File: src/rtl/sa_feeder_if.sv
// Operand beat stream into sa_feeder: one column of A and one row of B per beat.
interface sa_feeder_if #(
    parameter int WIDTH = 8,
    parameter int N     = 2
);
    logic                      s_valid;
    logic                      s_ready;
    logic [N-1:0][WIDTH-1:0]   s_a;
    logic [N-1:0][WIDTH-1:0]   s_b;

    modport master (output s_valid, s_a, s_b, input s_ready);
    modport slave  (input s_valid, s_a, s_b, output s_ready);
endinterface

File: src/rtl/sa_feeder.sv
// Skewing operand feeder for an N x N output-stationary systolic array.
// Optional SA_FEEDER_PERF_EN adds a saturating stall_cnt output.
module sa_feeder #(
    parameter int  WIDTH = 8,
    parameter int  N     = 2,
    parameter int  K_MAX = 16,
    localparam int KW    = $clog2(K_MAX + 1)
) (
    input  logic                    clk,
    input  logic                    rst_n,
    input  logic                    start,
    input  logic [KW-1:0]           k_len,
    sa_feeder_if.slave              s_if,
    output logic [N-1:0][WIDTH-1:0] a_out,
    output logic [N-1:0][WIDTH-1:0] b_out,
    output logic                    en_out,
    output logic                    busy,
    output logic                    done
`ifdef SA_FEEDER_PERF_EN
    ,
    output logic [15:0]             stall_cnt
`endif
);
    localparam int FW         = (N > 1) ? $clog2(2 * N - 1) : 1;
    localparam int FLUSH_LAST = (N > 1) ? (2 * N - 3) : 0;

    typedef enum logic [1:0] {
        IDLE  = 2'd0,
        LOAD  = 2'd1,
        FLUSH = 2'd2
    } state_e;

    state_e         state_q, state_d;
    logic [KW-1:0]  k_q, k_d;
    logic [KW-1:0]  cnt_q, cnt_d;
    logic [FW-1:0]  fcnt_q, fcnt_d;
    logic           ready_q, ready_d;
    logic           busy_q, busy_d;
    logic           done_q, done_d;
    logic           fin_q, fin_d;
    logic           en_q;
    logic [KW-1:0]  k_clamp_s;
    logic           accept_s;
    logic           adv_s;

    assign k_clamp_s = (k_len > KW'(K_MAX)) ? KW'(K_MAX) : k_len;
    assign accept_s  = s_if.s_valid & ready_q;
    // The array advances on every accepted beat and on every flush cycle.
    assign adv_s     = accept_s | (state_q == FLUSH);

    // Next-state, counters and registered-output next values.
    always_comb begin
        state_d = state_q;
        k_d     = k_q;
        cnt_d   = cnt_q;
        fcnt_d  = fcnt_q;
        fin_d   = 1'b0;
        done_d  = fin_q;
        case (state_q)
            IDLE: begin
                if (start) begin
                    if (k_clamp_s == KW'(0)) begin
                        done_d = 1'b1;
                    end else begin
                        state_d = LOAD;
                        k_d     = k_clamp_s;
                        cnt_d   = KW'(0);
                    end
                end else begin
                    state_d = IDLE;
                end
            end
            LOAD: begin
                if (accept_s) begin
                    if (cnt_q == k_q - KW'(1)) begin
                        if (N == 1) begin
                            state_d = IDLE;
                            fin_d   = 1'b1;
                        end else begin
                            state_d = FLUSH;
                            fcnt_d  = FW'(0);
                        end
                    end else begin
                        cnt_d = cnt_q + KW'(1);
                    end
                end else begin
                    cnt_d = cnt_q;
                end
            end
            FLUSH: begin
                if (fcnt_q == FW'(FLUSH_LAST)) begin
                    state_d = IDLE;
                    fin_d   = 1'b1;
                end else begin
                    fcnt_d = fcnt_q + FW'(1);
                end
            end
            default: begin
                state_d = IDLE;
            end
        endcase
        ready_d = (state_d == LOAD);
        busy_d  = (state_d != IDLE);
    end

    // Control state and registered status outputs.
    always_ff @(posedge clk) begin
        if (!rst_n) begin
            state_q <= IDLE;
            k_q     <= '0;
            cnt_q   <= '0;
            fcnt_q  <= '0;
            ready_q <= 1'b0;
            busy_q  <= 1'b0;
            done_q  <= 1'b0;
            fin_q   <= 1'b0;
            en_q    <= 1'b0;
        end else begin
            state_q <= state_d;
            k_q     <= k_d;
            cnt_q   <= cnt_d;
            fcnt_q  <= fcnt_d;
            ready_q <= ready_d;
            busy_q  <= busy_d;
            done_q  <= done_d;
            fin_q   <= fin_d;
            en_q    <= adv_s;
        end
    end

    // Lane i delays its operand by i extra enabled steps to form the diagonal wavefront.
    for (genvar i = 0; i < N; i++) begin : g_lane
        logic [WIDTH-1:0] a_ch_q [0:i];
        logic [WIDTH-1:0] b_ch_q [0:i];

        // Skew chain for lane i; frozen whenever the array is not advancing.
        always_ff @(posedge clk) begin
            if (!rst_n) begin
                for (int j = 0; j <= i; j++) begin
                    a_ch_q[j] <= '0;
                    b_ch_q[j] <= '0;
                end
            end else if (adv_s) begin
                a_ch_q[0] <= accept_s ? s_if.s_a[i] : '0;
                b_ch_q[0] <= accept_s ? s_if.s_b[i] : '0;
                for (int j = 1; j <= i; j++) begin
                    a_ch_q[j] <= a_ch_q[j-1];
                    b_ch_q[j] <= b_ch_q[j-1];
                end
            end
        end

        assign a_out[i] = a_ch_q[i];
        assign b_out[i] = b_ch_q[i];
    end

`ifdef SA_FEEDER_PERF_EN
    logic [15:0] stall_q;

    // Saturating count of LOAD cycles starved of operands.
    always_ff @(posedge clk) begin
        if (!rst_n) begin
            stall_q <= 16'd0;
        end else if ((state_q == IDLE) && start) begin
            stall_q <= 16'd0;
        end else if ((state_q == LOAD) && !s_if.s_valid && (stall_q != 16'hFFFF)) begin
            stall_q <= stall_q + 16'd1;
        end
    end

    assign stall_cnt = stall_q;
`endif

    assign s_if.s_ready = ready_q;
    assign en_out       = en_q;
    assign busy         = busy_q;
    assign done         = done_q;
endmodule

File: src/flat_wrapper.sv
// flat-port wrapper written by rule: the top's interface ports become plain ports
module sa_feeder_flat 
#(
    parameter int  WIDTH = 8,
    parameter int  N     = 2,
    parameter int  K_MAX = 16,
    localparam int KW    = $clog2(K_MAX + 1)
)
  (clk, rst_n, start, k_len, a_out, b_out, en_out, busy, done, s_if_s_valid, s_if_s_a, s_if_s_b, s_if_s_ready);
  sa_feeder_if #(.WIDTH(WIDTH), .N(N)) s_if_i ();
  input  logic clk;
  input  logic rst_n;
  input  logic start;
  input  logic [KW-1:0] k_len;
  output logic [N-1:0][WIDTH-1:0] a_out;
  output logic [N-1:0][WIDTH-1:0] b_out;
  output logic en_out;
  output logic busy;
  output logic done;
  input wire logic [$bits(s_if_i.s_valid)-1:0] s_if_s_valid;
  input wire logic [$bits(s_if_i.s_a)-1:0] s_if_s_a;
  input wire logic [$bits(s_if_i.s_b)-1:0] s_if_s_b;
  output wire logic [$bits(s_if_i.s_ready)-1:0] s_if_s_ready;
  assign s_if_i.s_valid = s_if_s_valid;
  assign s_if_i.s_a = s_if_s_a;
  assign s_if_i.s_b = s_if_s_b;
  assign s_if_s_ready = s_if_i.s_ready;
  sa_feeder #(.WIDTH(WIDTH), .N(N), .K_MAX(K_MAX)) u_core (.clk(clk), .rst_n(rst_n), .start(start), .k_len(k_len), .s_if(s_if_i), .a_out(a_out), .b_out(b_out), .en_out(en_out), .busy(busy), .done(done));
endmodule
File: config.mk
export PLATFORM = asap7
export DESIGN_NAME = sa_feeder_flat
export DESIGN_NICKNAME = d
export VERILOG_FILES = /design/src/rtl/sa_feeder_if.sv /design/src/rtl/sa_feeder.sv /design/src/flat_wrapper.sv
export SDC_FILE = /design/constraint.sdc
export NUM_CORES = 1
export LEC_CHECK = 0
export BUFFER_PORTS_ARGS = -buffer_cell BUFx2_ASAP7_75t_R
export CAP_MARGIN = 20
export CORE_MARGIN = 0.5
export CORE_UTILIZATION = 45
export CORNER = TC
export CTS_CLUSTER_SIZE = 10
export DETAILED_ROUTE_END_ITERATION = 16
export PLACE_DENSITY = 0.7
export SYNTH_ARGS = -nofsm -noshare
export SYNTH_HDL_FRONTEND = slang
export SYNTH_SLANG_ARGS = --single-unit
export TNS_END_PERCENT = 10
File: constraint.sdc
# times in ps, capacitances in fF
create_clock -name clk -period 435 [get_ports clk]
set_input_delay 87 -clock clk [delete_from_list [all_inputs] [get_ports clk]]
set_output_delay 87 -clock clk [all_outputs]
set_load 2 [all_outputs]
# Word-level counts from Yosys, hierarchy flattened
# Memory sizes are Yosys's and may differ from the RTL's.
# Cells that the tools add are included.
# Widths: inputs -> output; s select.
word_totals:
  reg_bits: 19
  ramBits: 48
  output_inout_bits: 36
  wordCells: 82
  n_memories: 4
classes:
  n_addsub: 3
  n_lt_le_gt_ge: 1
  eq_ne: 11
  muxes: 36
  n_bitwise: 7
  n_reduce_logical: 11
memory_table:
  columns: ["name", "words", "width", "read_ports", "rd_ports_with_merged_regs", "wr", "line_no", "source"]
  rows:
  - ["u_core.g_lane[1].a_ch_q", 2, 8, 2, 0, 2, "sa_feeder.sv:133", "logic [WIDTH-1:0] a_ch_q [0:i];"]
  - ["u_core.g_lane[1].b_ch_q", 2, 8, 2, 0, 2, "sa_feeder.sv:134", "logic [WIDTH-1:0] b_ch_q [0:i];"]
  - ["u_core.g_lane[0].a_ch_q", 1, 8, 1, 0, 1, "sa_feeder.sv:133", null]
  - ["u_core.g_lane[0].b_ch_q", 1, 8, 1, 0, 1, "sa_feeder.sv:134", null]
ops:
  columns: ["op", "count"]
  rows:
  - ["$mux 8", 10]
  - ["$mux 5", 5]
  - ["$mux 2", 8]
  - ["$reduce_or 8->1", 2]
  - ["$mux 1", 10]
  - ["$pmux 5 s2", 1]
  - ["$ne 2x2->1 const B", 4]
  - ["$eq 2x1->1 const B", 3]
  - ["$pmux 2 s3", 1]
  - ["$reduce_bool 2->1", 3]
  - ["$add 5x1->5 const B", 1]
  - ["$eq 5x5->1", 1]
  - ["$gt 5x5->1 const B", 1]
  - ["$logic_not 5->1", 1]
  - ["$or 1x1->1", 5]
  - ["$reduce_and 5->1", 1]
  - ["$sub 5x1->5 const B", 1]
  - ["$ne 2x1->1 const B", 2]
  - ["$pmux 2 s2", 1]
  - ["$reduce_and 4->1", 1]
  - ["$reduce_and 3->1", 1]
  - ["$add 2x1->2 const B", 1]
  - ["$eq 2x2->1 const B", 1]
  - ["$logic_not 2->1", 1]
  - ["other kinds (3)", 3]

# Depth between registers and ports, before layout
# Gate-level depths: netlist of run 1.
logic_depth:
  word_depth: 7
  ltp_mapped: 7
  ltp_nobuf: 7

# Least setup slack after synthesis of run 1
# OpenSTA, ideal clock, no wires.
synth_path:
  path_kind: "input to register"
  startpoint: "input port k_len[2]"
  endpoint: "register u_core.cnt_q[1]"
  setup_ps: 20.3
  t_arrival_ps: 264.1
  slack_ps: 150.5
  path_stages: 6
  path_buffers: 0
  path_cell_list: "OR5x1 -> NAND2x2 -> AO21x1 -> AO21x2 -> AO21x1 -> AO32x2"
synth_between:
  elab_chain_cells: 5
synth_lines:
  columns: ["element", "line_no", "source"]
  rows:
  - ["start: declaration", "flat_wrapper.sv:14", "input logic [KW-1:0] k_len;"]
  - ["$gt 5x5->1", "sa_feeder.sv:46", "assign k_clamp_s = (k_len > KW'(K_MAX)) ? KW'(K_MAX) : k_len;"]
  - ["$mux 5 (*)", "sa_feeder.sv:46", null]
  - ["$logic_not 5->1 (*)", "sa_feeder.sv:62", "if (k_clamp_s == KW'(0)) begin"]
  - ["$ne 2x2->1 (no source line) (*)", null, null]
  - ["$reduce_and 5->1 (no source line) (*)", null, null]
  - ["end signal: assignment", "sa_feeder.sv:121", "cnt_q <= cnt_d;"]
  - ["end: declaration", "sa_feeder.sv:35", "logic [KW-1:0] cnt_q, cnt_d;"]
# Every way passes the cells marked *; elsewhere a longest branch is shown, timed or not.
# A chain may end at the register's enable or synchronous reset.

# Final worst setup path of run 1
layout_path:
  startpoint: "register u_core.cnt_q[2]"
  endpoint: "register u_core.cnt_q[1]"
layout_between:
  elab_chain_cells: 3
layout_lines:
  columns: ["element", "line_no", "source"]
  rows:
  - ["$eq 5x5->1", "sa_feeder.sv:75", "if (cnt_q == k_q - KW'(1)) begin"]
  - ["$ne 2x2->1 (no source line)", null, null]
  - ["$reduce_and 5->1 (no source line)", null, null]
# Every way passes these cells.

==> impl_metrics.json, run 1 <==
{
  "final_common_cell": "BUFx2",
  "hold_path.class": "in -> reg",
  "fp.dieW_microns": 10.3,
  "powerDensity_nw_per_um2": 8060,
  "drive_gt1_frac": 0.364,
  "die-area_sq_um": 105,
  "mostFrequentLayoutCells": "85 x BUFx2, 68 x INVx1, 66 x DFFHQNx1, 34 x AO32x1, 16 x AO22x1",
  "dr_total_vias": 2725,
  "period_share": 0.694,
  "finalMaxSlewViolations": 0,
  "routedWlPerCell_microns": 1.57,
  "yosys_warnings": 1,
  "skew_ps": 5.66,
  "grt_pass1_vias": 2463,
  "min_period_ps": 302,
  "grt_usage": 0.0811,
  "grt_max_degree": 37,
  "cp_common_cell": "AO21x1",
  "cp.depth": 7,
  "finalHoldViolCount": 0,
  "clock-root-buffer": "BUFx2",
  "clk_path_buf_depth": 2,
  "crit_arrival_ps": 352,
  "maxCapViolations": 0,
  "crit_path_start_kind": "flop",
  "syn_avg_cell_area_sq_um": 0.132,
  "setup_viol": 0,
  "syn_nets": 333,
  "rows": 34,
  "cts_hold_buf": 0,
  "rr_worst_depth": 7,
  "dp_hpwl_microns": 468,
  "fin_setup_tns_ps": 0,
  "cp_slowest_cell": "DFFHQNx1",
  "use_m3": 0.151,
  "leakage_nw": 40.7,
  "whs_path_depth": 2,
  "die_h_microns": 10.3,
  "final_nets": 393,
  "critPathKind": "reg -> reg",
  "detail-route-antenna-nets": 0,
  "worstSetupEndpointType": "flop",
  "drt_iter0_drc": 101,
  "clk_latency_ps": 63,
  "finalWeightedCongestion": 0.499,
  "yosysUniqueCellTypes": 32,
  "rsz0062_at_grt": "no",
  "vias_per_cell": 6.41,
  "timing.fmax_ghz": 3.31,
  "gr-total-overflow": 0,
  "cts_max_level": 3,
  "post_cts_resized": 0,
  "clock-sinks": 66,
  "numCtsBuffers": 9,
  "finalPower_w": 0.000371,
  "clk_pin_slew_ps": 38,
  "m4_usage": 0.0251,
  "ys_seq_elements": 66,
  "cts_tree": "done",
  "critical_path_required_ps": 485,
  "yosysSeqAreaShare": 0.500,
  "tightest_slew_ps": 94.8,
  "postRouteWirelength_microns": 666,
  "diodes": 0,
  "io_buffers": 76,
  "m2_usage": 0.187,
  "drc": 0,
  "crit_family": "compound AO/OA/AOI/OAI gates",
  "slew_headroom": 0.704,
  "ir_worst_vdd_mv": 2.79,
  "status": "finished, final reports clean",
  "io_pins": 77,
  "synthCells": 292,
  "path_max_fanout": 6,
  "coreArea_sq_um": 84.3,
  "grt_pass1_wl_microns": 1070,
  "postCtsSetupBuffers": 0,
  "slowest_delay_ps": 71,
  "area.growth.synth_to_final_pct": 19.5,
  "path_buf_inv": 0,
  "netlist_area_sq_um": 38.5,
  "start_util": 0.457,
  "crit_chain": "XOR2x1, OR4x1, AO21x1, AOI221x1, AO21x2, AO21x1, AO32x2",
  "firstDrtPassIters": 4,
  "grt.busiest_layer": "M2"
}
[per-stage QoR]
| step | hold WS (ps) | area, sq um | std cells | utilization | worst slack [ps] |
|---|---|---|---|---|---|
| floorplan | 47.9 | 38.5 | 292 | - | 151 |
| CTS | 34.7 | 46.0 | 425 | 0.546 | 135 |
| global placement | 49.2 | 44.1 | 409 | 0.523 | 127 |
| finish | 36.2 | 46.0 | 425 | 0.546 | 133 |
| detailed placement | 50.2 | 44.1 | 409 | 0.523 | 124 |
| global route | 30.6 | 46.0 | 425 | 0.546 | 127 |
[power by group]
| part | switching [W] | internal [W] |
|---|---|---|
| sequential | 0.00000268 | 0.000188 |
| combinational | 0.0000220 | 0.0000190 |
| clock | 0.0000689 | 0.0000707 |
[Yosys cell counts (all sizes together)]
cell type / number / share of area
AND2: 10 / 0.023
AND3: 11 / 0.026
AND4: 4 / 0.011
AND5: 1 / 0.0030
AO21: 7 / 0.016
AO22: 16 / 0.055
AO32: 38 / 0.12
AOI21: 3 / 0.0091
AOI221: 1 / 0.0053
BUF: 30 / 0.057
DFFHQN: 66 / 0.50
INV: 70 / 0.080
NAND2: 4 / 0.012
NAND3: 1 / 0.0042
NOR2: 5 / 0.013
OA21: 6 / 0.016
OA211: 2 / 0.0061
OAI21: 2 / 0.0061
OR2: 3 / 0.0068
OR3: 7 / 0.016
OR4: 1 / 0.0027
OR5: 1 / 0.0030
XNOR2: 1 / 0.0045
XOR2: 2 / 0.0087
[registers in the layout (all words and copies together), names as in the netlist]
signal,cells
u_core.g_lane.a_ch_q,24
u_core.state_q,2
u_core.busy,1
u_core.k_q,5
u_core.done,1
u_core.en_out,1
u_core.fcnt_q,2
u_core.cnt_q,5
u_core.g_lane.b_ch_q,24
u_core.fin_q,1
[layout make-up]
type	count	area (sq um)
fillers	466	38.3
flip-flops and latches	66	19.2
multi-input cells	126	14.0
repair buffers	79	5.80
inverters	70	3.09
well taps	68	1.98
clock buffers	13	1.62
clock inverters	3	0.292
[layer usage]
metal  wire, microns  part of all wire  vias up
M7                 0                 0        -
M6                 0                 0        0
M5                34             0.051        0
M4                70              0.11       55
M3               305              0.46      170
M2               256              0.38     1397
M1                 -                 -     1103
[worst register-to-register path: cells and delay by family, from the launching register on]
| kind | cells | stage delay, ps |
|---|---|---|
| XOR/XNOR | 1 | 38 |
| AO/OA/AOI/OAI | 5 | 141 |
| flip-flops | 1 | 71 |
| AND/OR/NAND/NOR | 1 | 41 |
[logic make-up after synthesis]
group,after synthesis,share of synthesized area
xor gates and xnor gates,3,0.0133
DFF,66,0.500
AOI/OAI and AO/OA,75,0.230
buffers and inverters,100,0.137
and+or+nand+nor,48,0.120
[path summary, 6_finish.rpt]
kind	to	slack, ps	start
worst max register to register	u_core.cnt_q[1]	133	u_core.cnt_q[2]
worst max-delay path	u_core.cnt_q[1]	133	u_core.cnt_q[2]
worst min register to register	u_core.done	49	u_core.fin_q
worst min-delay path	u_core.g_lane[1].b_ch_q[0][0]	36	s_if_s_b[8]
(Power assumes the default switching activity.)
==> run 2, diff against run 1 <==
clock period = 315 ps   (was 435 ps; I/O delays follow)
==> impl_metrics.json, run 2 (synthesized netlist as in run 1, its figures left out) <==
{
  "skew_ps": 6.23,
  "post_cts_resized": 0,
  "postRouteWirelength_microns": 674,
  "drive_gt1_frac": 0.369,
  "fp.dieW_microns": 10.3,
  "seq_area_sq_um": 19.2,
  "drc": 0,
  "ir_worst_vdd_mv": 3.52,
  "r2r_setup_slack_ps": 18,
  "clock-sinks": 66,
  "finalWeightedCongestion": 0.498,
  "clk_path_buf_depth": 2,
  "io_buffers": 76,
  "cts_max_level": 3,
  "worst_hold_path.endpoint": "u_core.g_lane[1].b_ch_q[0][0]",
  "timing.fmax_ghz": 3.36,
  "cp_slowest_cell": "DFFHQNx1",
  "crit_path_start_kind": "flop",
  "die_h_microns": 10.3,
  "clk_pin_slew_ps": 37,
  "vias_per_cell": 6.51,
  "slowest_delay_ps": 71,
  "grt_pass1_wl_microns": 1080,
  "dp_cells": 412,
  "min_period_ps": 297,
  "slew_headroom": 0.698,
  "detail-route-antenna-nets": 0,
  "crit_arrival_ps": 348,
  "leakage_nw": 41.1,
  "crit_family": "compound AO/OA/AOI/OAI gates",
  "grt_pass1_vias": 2475,
  "clk_latency_ps": 64,
  "fin_setup_tns_ps": 0,
  "postCtsSetupBuffers": 0,
  "path_max_fanout": 6,
  "multiInputGateArea_sq_um": 14.0,
  "dp_hpwl_microns": 491,
  "finalMaxSlewViolations": 0,
  "io_pins": 77,
  "setup_viol": 0,
  "grt_usage": 0.0836,
  "reg.largest.list": "u_core.g_lane.a_ch_q (24), u_core.g_lane.b_ch_q (24)",
  "firstDrtPassIters": 3,
  "critical_path_required_ps": 366,
  "status": "finished, final reports clean",
  "fillers": 455,
  "hold_path.class": "in -> reg",
  "coreArea_sq_um": 84.3,
  "clock-root-buffer": "BUFx2",
  "final_common_cell": "BUFx2",
  "critPathKind": "reg -> reg",
  "rr_worst_depth": 7,
  "crit_chain": "XOR2x1, OR4x1, AO21x1, AOI221x1, AO21x2, AO21x1, AO32x2",
  "mostFrequentLayoutCells": "85 x BUFx2, 68 x INVx1, 66 x DFFHQNx1, 34 x AO32x1, 16 x AO22x1",
  "rsz0062_at_grt": "no",
  "gr-total-overflow": 0,
  "hold_start": "s_if_s_b[8]",
  "final_nets": 396,
  "routedWlPerCell_microns": 1.57,
  "start_util": 0.457,
  "path_buf_inv": 0,
  "die-area_sq_um": 105,
  "r2r-end": "u_core.cnt_q[4]",
  "diodes": 0,
  "finalHoldViolCount": 0,
  "r2r_start": "u_core.cnt_q[2]",
  "numCtsBuffers": 9,
  "grt_max_degree": 32,
  "cts_hold_buf": 0,
  "drt_iter0_drc": 80,
  "maxCapViolations": 0,
  "area.growth.synth_to_final_pct": 20.2,
  "cts_tree": "done",
  "period_share": 0.944,
  "worstSetupEndpointType": "flop",
  "rows": 34,
  "dr_total_vias": 2786,
  "stdcell_count": 428,
  "powerDensity_nw_per_um2": 11100,
  "whs_path_depth": 2,
  "tightest_slew_ps": 96.7,
  "cp_common_cell": "AO21x1"
}
run 2: how the worst max path moves through the flow:
| stage | from | endpoint | slack [ps] | cells past startpoint |
|---|---|---|---|---|
| global route | u_core.cnt_q[2] | u_core.cnt_q[4] | 12 | 7 |
| CTS | u_core.cnt_q[2] | u_core.cnt_q[4] | 18 | 7 |
| detailed placement | u_core.cnt_q[2] | u_core.cnt_q[4] | 21 | 7 |
| floorplan | u_core.cnt_q[2] | u_core.cnt_q[1] | 31 | 7 |
| finish | u_core.cnt_q[2] | u_core.cnt_q[4] | 18 | 7 |
| global placement | u_core.cnt_q[2] | u_core.cnt_q[3] | 24 | 7 |
run 2: per-layer routing:
layer	vias up	part of all wire	routed length, microns	global-route usage
M1	1108	-	-	-
M2	1471	0.39	265	0.186
M3	157	0.47	316	0.159
M4	50	0.096	65	0.0339
M5	0	0.040	27	0.0310
M6	0	0	0	0
M7	-	0	0	0
run 2: worst register-to-register path, stage by stage, from the launching register on:
cell      delay (ps)
DFFHQNx1          71
XOR2x1            37
OR4x1             41
AO21x1            23
AOI221x1          26
AO21x2            40
AO21x1            20
AO32x2            27
run 2: area by class of cell:
| cell class | instances | area share |
|---|---|---|
| tap | 68 | 0.0428 |
| inverter | 70 | 0.0668 |
| clock inverter | 3 | 0.00630 |
| timing repair buffer | 82 | 0.131 |
| sequential | 66 | 0.416 |
| multi-input combinational | 126 | 0.302 |
| clock buffer | 13 | 0.0350 |
run 2: through the flow:
step / hold slack, ps / util / setup slack, ps / area, sq um / power, W
6_report: 12.3 / 0.549 / 17.5 / 46.3 / 0.000512
5_1_grt: 5.33 / 0.549 / 11.6 / 46.3 / 0.000527
4_1_cts: 10.6 / 0.549 / 18.4 / 46.3 / 0.000514
3_5_place_dp: 49.5 / 0.526 / 20.6 / 44.4 / 0.000332
3_3_place_gp: 49.5 / 0.526 / 23.8 / 44.4 / 0.000332
2_1_floorplan: 47.9 / - / 30.7 / 38.5 / 0.000314
run 2: power by group:
part	internal, W	switching [W]
registers	0.000259	0.00000371
clock network	0.0000976	0.0000936
logic	0.0000271	0.0000306
==> run 3, diff against run 2 <==
==> constraint.sdc (replaced) <==
# times in ps, capacitances in fF
create_clock -name clk -period 315 [get_ports clk]
set_input_delay 31.5 -clock clk [delete_from_list [all_inputs] [get_ports clk]]
set_output_delay 31.5 -clock clk [all_outputs]
set_load 2 [all_outputs]
==> impl_metrics.json, run 3 (synthesized netlist as in run 1, its figures left out) <==
{
  "rsz0062_at_grt": "no",
  "place_area_sq_um": 44.1,
  "period_share": 0.946,
  "die-area_sq_um": 105,
  "status": "finished, final reports clean",
  "hold_start": "k_len[2]",
  "postCtsSetupBuffers": 0,
  "cp_common_cell": "AO21x1",
  "mostFrequentLayoutCells": "153 x BUFx2, 68 x INVx1, 66 x DFFHQNx1, 34 x AO32x1, 16 x AO22x1",
  "grt_pass1_wl_microns": 1210,
  "finalMaxSlewViolations": 0,
  "grt_max_degree": 33,
  "finalHoldViolCount": 0,
  "path_max_fanout": 6,
  "startpoint": "u_core.cnt_q[2]",
  "crit_path_start_kind": "flop",
  "io_pins": 77,
  "post_cts_resized": 0,
  "critPathKind": "reg -> reg",
  "dp_hpwl_microns": 471,
  "finalWeightedCongestion": 0.493,
  "clk_latency_ps": 64,
  "detail-route-antenna-nets": 0,
  "min_period_ps": 298,
  "p_comb_frac": 0.143,
  "power.switching_w": 0.000134,
  "routedWlPerCell_microns": 1.55,
  "ir_worst_vdd_mv": 4.40,
  "path_buf_inv": 0,
  "fp.dieW_microns": 10.3,
  "maxCapViolations": 0,
  "crit_arrival_ps": 349,
  "timing.fmax_ghz": 3.35,
  "wl_m3_microns": 388,
  "drt-m2-wl_microns": 275,
  "fillers": 430,
  "cts_max_level": 3,
  "power.share.clock": 0.329,
  "grt_usage": 0.0919,
  "cp_slowest_cell": "DFFHQNx1",
  "final_common_cell": "BUFx2",
  "cts_hold_buf": 59,
  "powerDensity_nw_per_um2": 9850,
  "critical_path_required_ps": 366,
  "rr_worst_depth": 7,
  "tightest_slew_ps": 96.5,
  "gr-total-overflow": 0,
  "worstSetupEndpointType": "flop",
  "r2r_start": "u_core.cnt_q[2]",
  "reg.largest.list": "u_core.g_lane.a_ch_q (24), u_core.g_lane.b_ch_q (24)",
  "grt_pass1_vias": 2827,
  "clk_path_buf_depth": 2,
  "drt_iter0_drc": 77,
  "worst_hold_path.endpoint": "u_core.k_q[2]",
  "swShare": 0.269,
  "area.growth.synth_to_final_pct": 31.4,
  "p_int_w": 0.000364,
  "clk_pin_slew_ps": 37,
  "fin_area_sq_um": 50.6,
  "leakage_nw": 44.8,
  "crit_family": "compound AO/OA/AOI/OAI gates",
  "r2r_setup_slack_ps": 17,
  "skew_ps": 6.66,
  "drc": 0,
  "clock-sinks": 66,
  "final_nets": 461,
  "rows": 34,
  "dr_total_vias": 3047,
  "vias_per_cell": 6.19,
  "hold_path.class": "in -> reg",
  "slowest_delay_ps": 70,
  "whs_path_depth": 3,
  "crit_chain": "XOR2x1, OR4x1, AO21x1, AOI221x1, AO21x2, AO21x1, AO32x2",
  "fin_setup_tns_ps": 0,
  "numCtsBuffers": 9,
  "setup_viol": 0,
  "clock-root-buffer": "BUFx2",
  "die_h_microns": 10.3,
  "finalPower_w": 0.000498,
  "io_buffers": 76,
  "wl_m4_microns": 67,
  "slew_headroom": 0.699,
  "diodes": 0,
  "seqPwrFrac": 0.528,
  "cts_tree": "done",
  "postRouteWirelength_microns": 763,
  "firstDrtPassIters": 4,
  "drive_gt1_frac": 0.465,
  "coreArea_sq_um": 84.3,
  "start_util": 0.457,
  "r2r-end": "u_core.cnt_q[1]"
}
[run 3: cell count changes in the layout (fill, tap and decap cells not counted)]
cell | before | now
BUFx4f | 1 | 0
INVx3 | 1 | 3
BUFx2 | 85 | 153
BUFx3 | 6 | 3
BUFx10 | 2 | 0
[run 3: how the worst max path moves through the flow]
stage | endpoint | depth (start not counted)
CTS | u_core.cnt_q[1] | 7
global route | u_core.cnt_q[1] | 7
detailed placement | u_core.cnt_q[4] | 7
floorplan | u_core.cnt_q[1] | 7
finish | u_core.cnt_q[1] | 7
global placement | u_core.cnt_q[1] | 7
[run 3: metrics by stage]
step,hold slack [ps],utilization,worst slack (ps),std cells
after floorplan,38.5,-,30.7,292
after global placement,50.1,0.523,24.3,409
after detailed placement,49.1,0.523,20.3,409
after CTS,0.114,0.593,17.8,483
after global routing,0.434,0.600,9.67,492
final,3.95,0.600,16.9,492
[run 3: routing by layer]
layer / GRT usage / vias to the layer above / share of wire
M1: - / 1237 / -
M2: 0.196 / 1579 / 0.36
M3: 0.195 / 184 / 0.51
M4: 0.0223 / 47 / 0.088
M5: 0.0327 / 0 / 0.041
M6: 0 / 0 / 0
M7: 0 / - / 0
[run 3: worst reg2reg max path, stage delays in order, from the launching register on]
cell	delay [ps]
DFFHQNx1	70
XOR2x1	37
OR4x1	41
AO21x1	23
AOI221x1	26
AO21x2	40
AO21x1	20
AO32x2	27
[run 3: area by class of cell]
cell class,instances,area [sq um],share of cell area
clock buffers,10,1.09,0.0216
flip-flops and latches,66,19.2,0.380
inverters,70,3.09,0.0611
well taps,68,1.98,0.0392
clock inverters,5,0.437,0.00865
multi-input cells,126,14.0,0.276
repair buffers,147,10.8,0.213
[run 3: power groups by stage]
stage | registers [W] | clock network [W] | logic (W)
after global placement | 0.000274 | 0 | 0.0000563
after global routing | 0.000263 | 0.000173 | 0.0000752
after CTS | 0.000263 | 0.000166 | 0.0000691
after detailed placement | 0.000274 | 0 | 0.0000568
after floorplan | 0.000274 | 0 | 0.0000407
final | 0.000263 | 0.000164 | 0.0000715
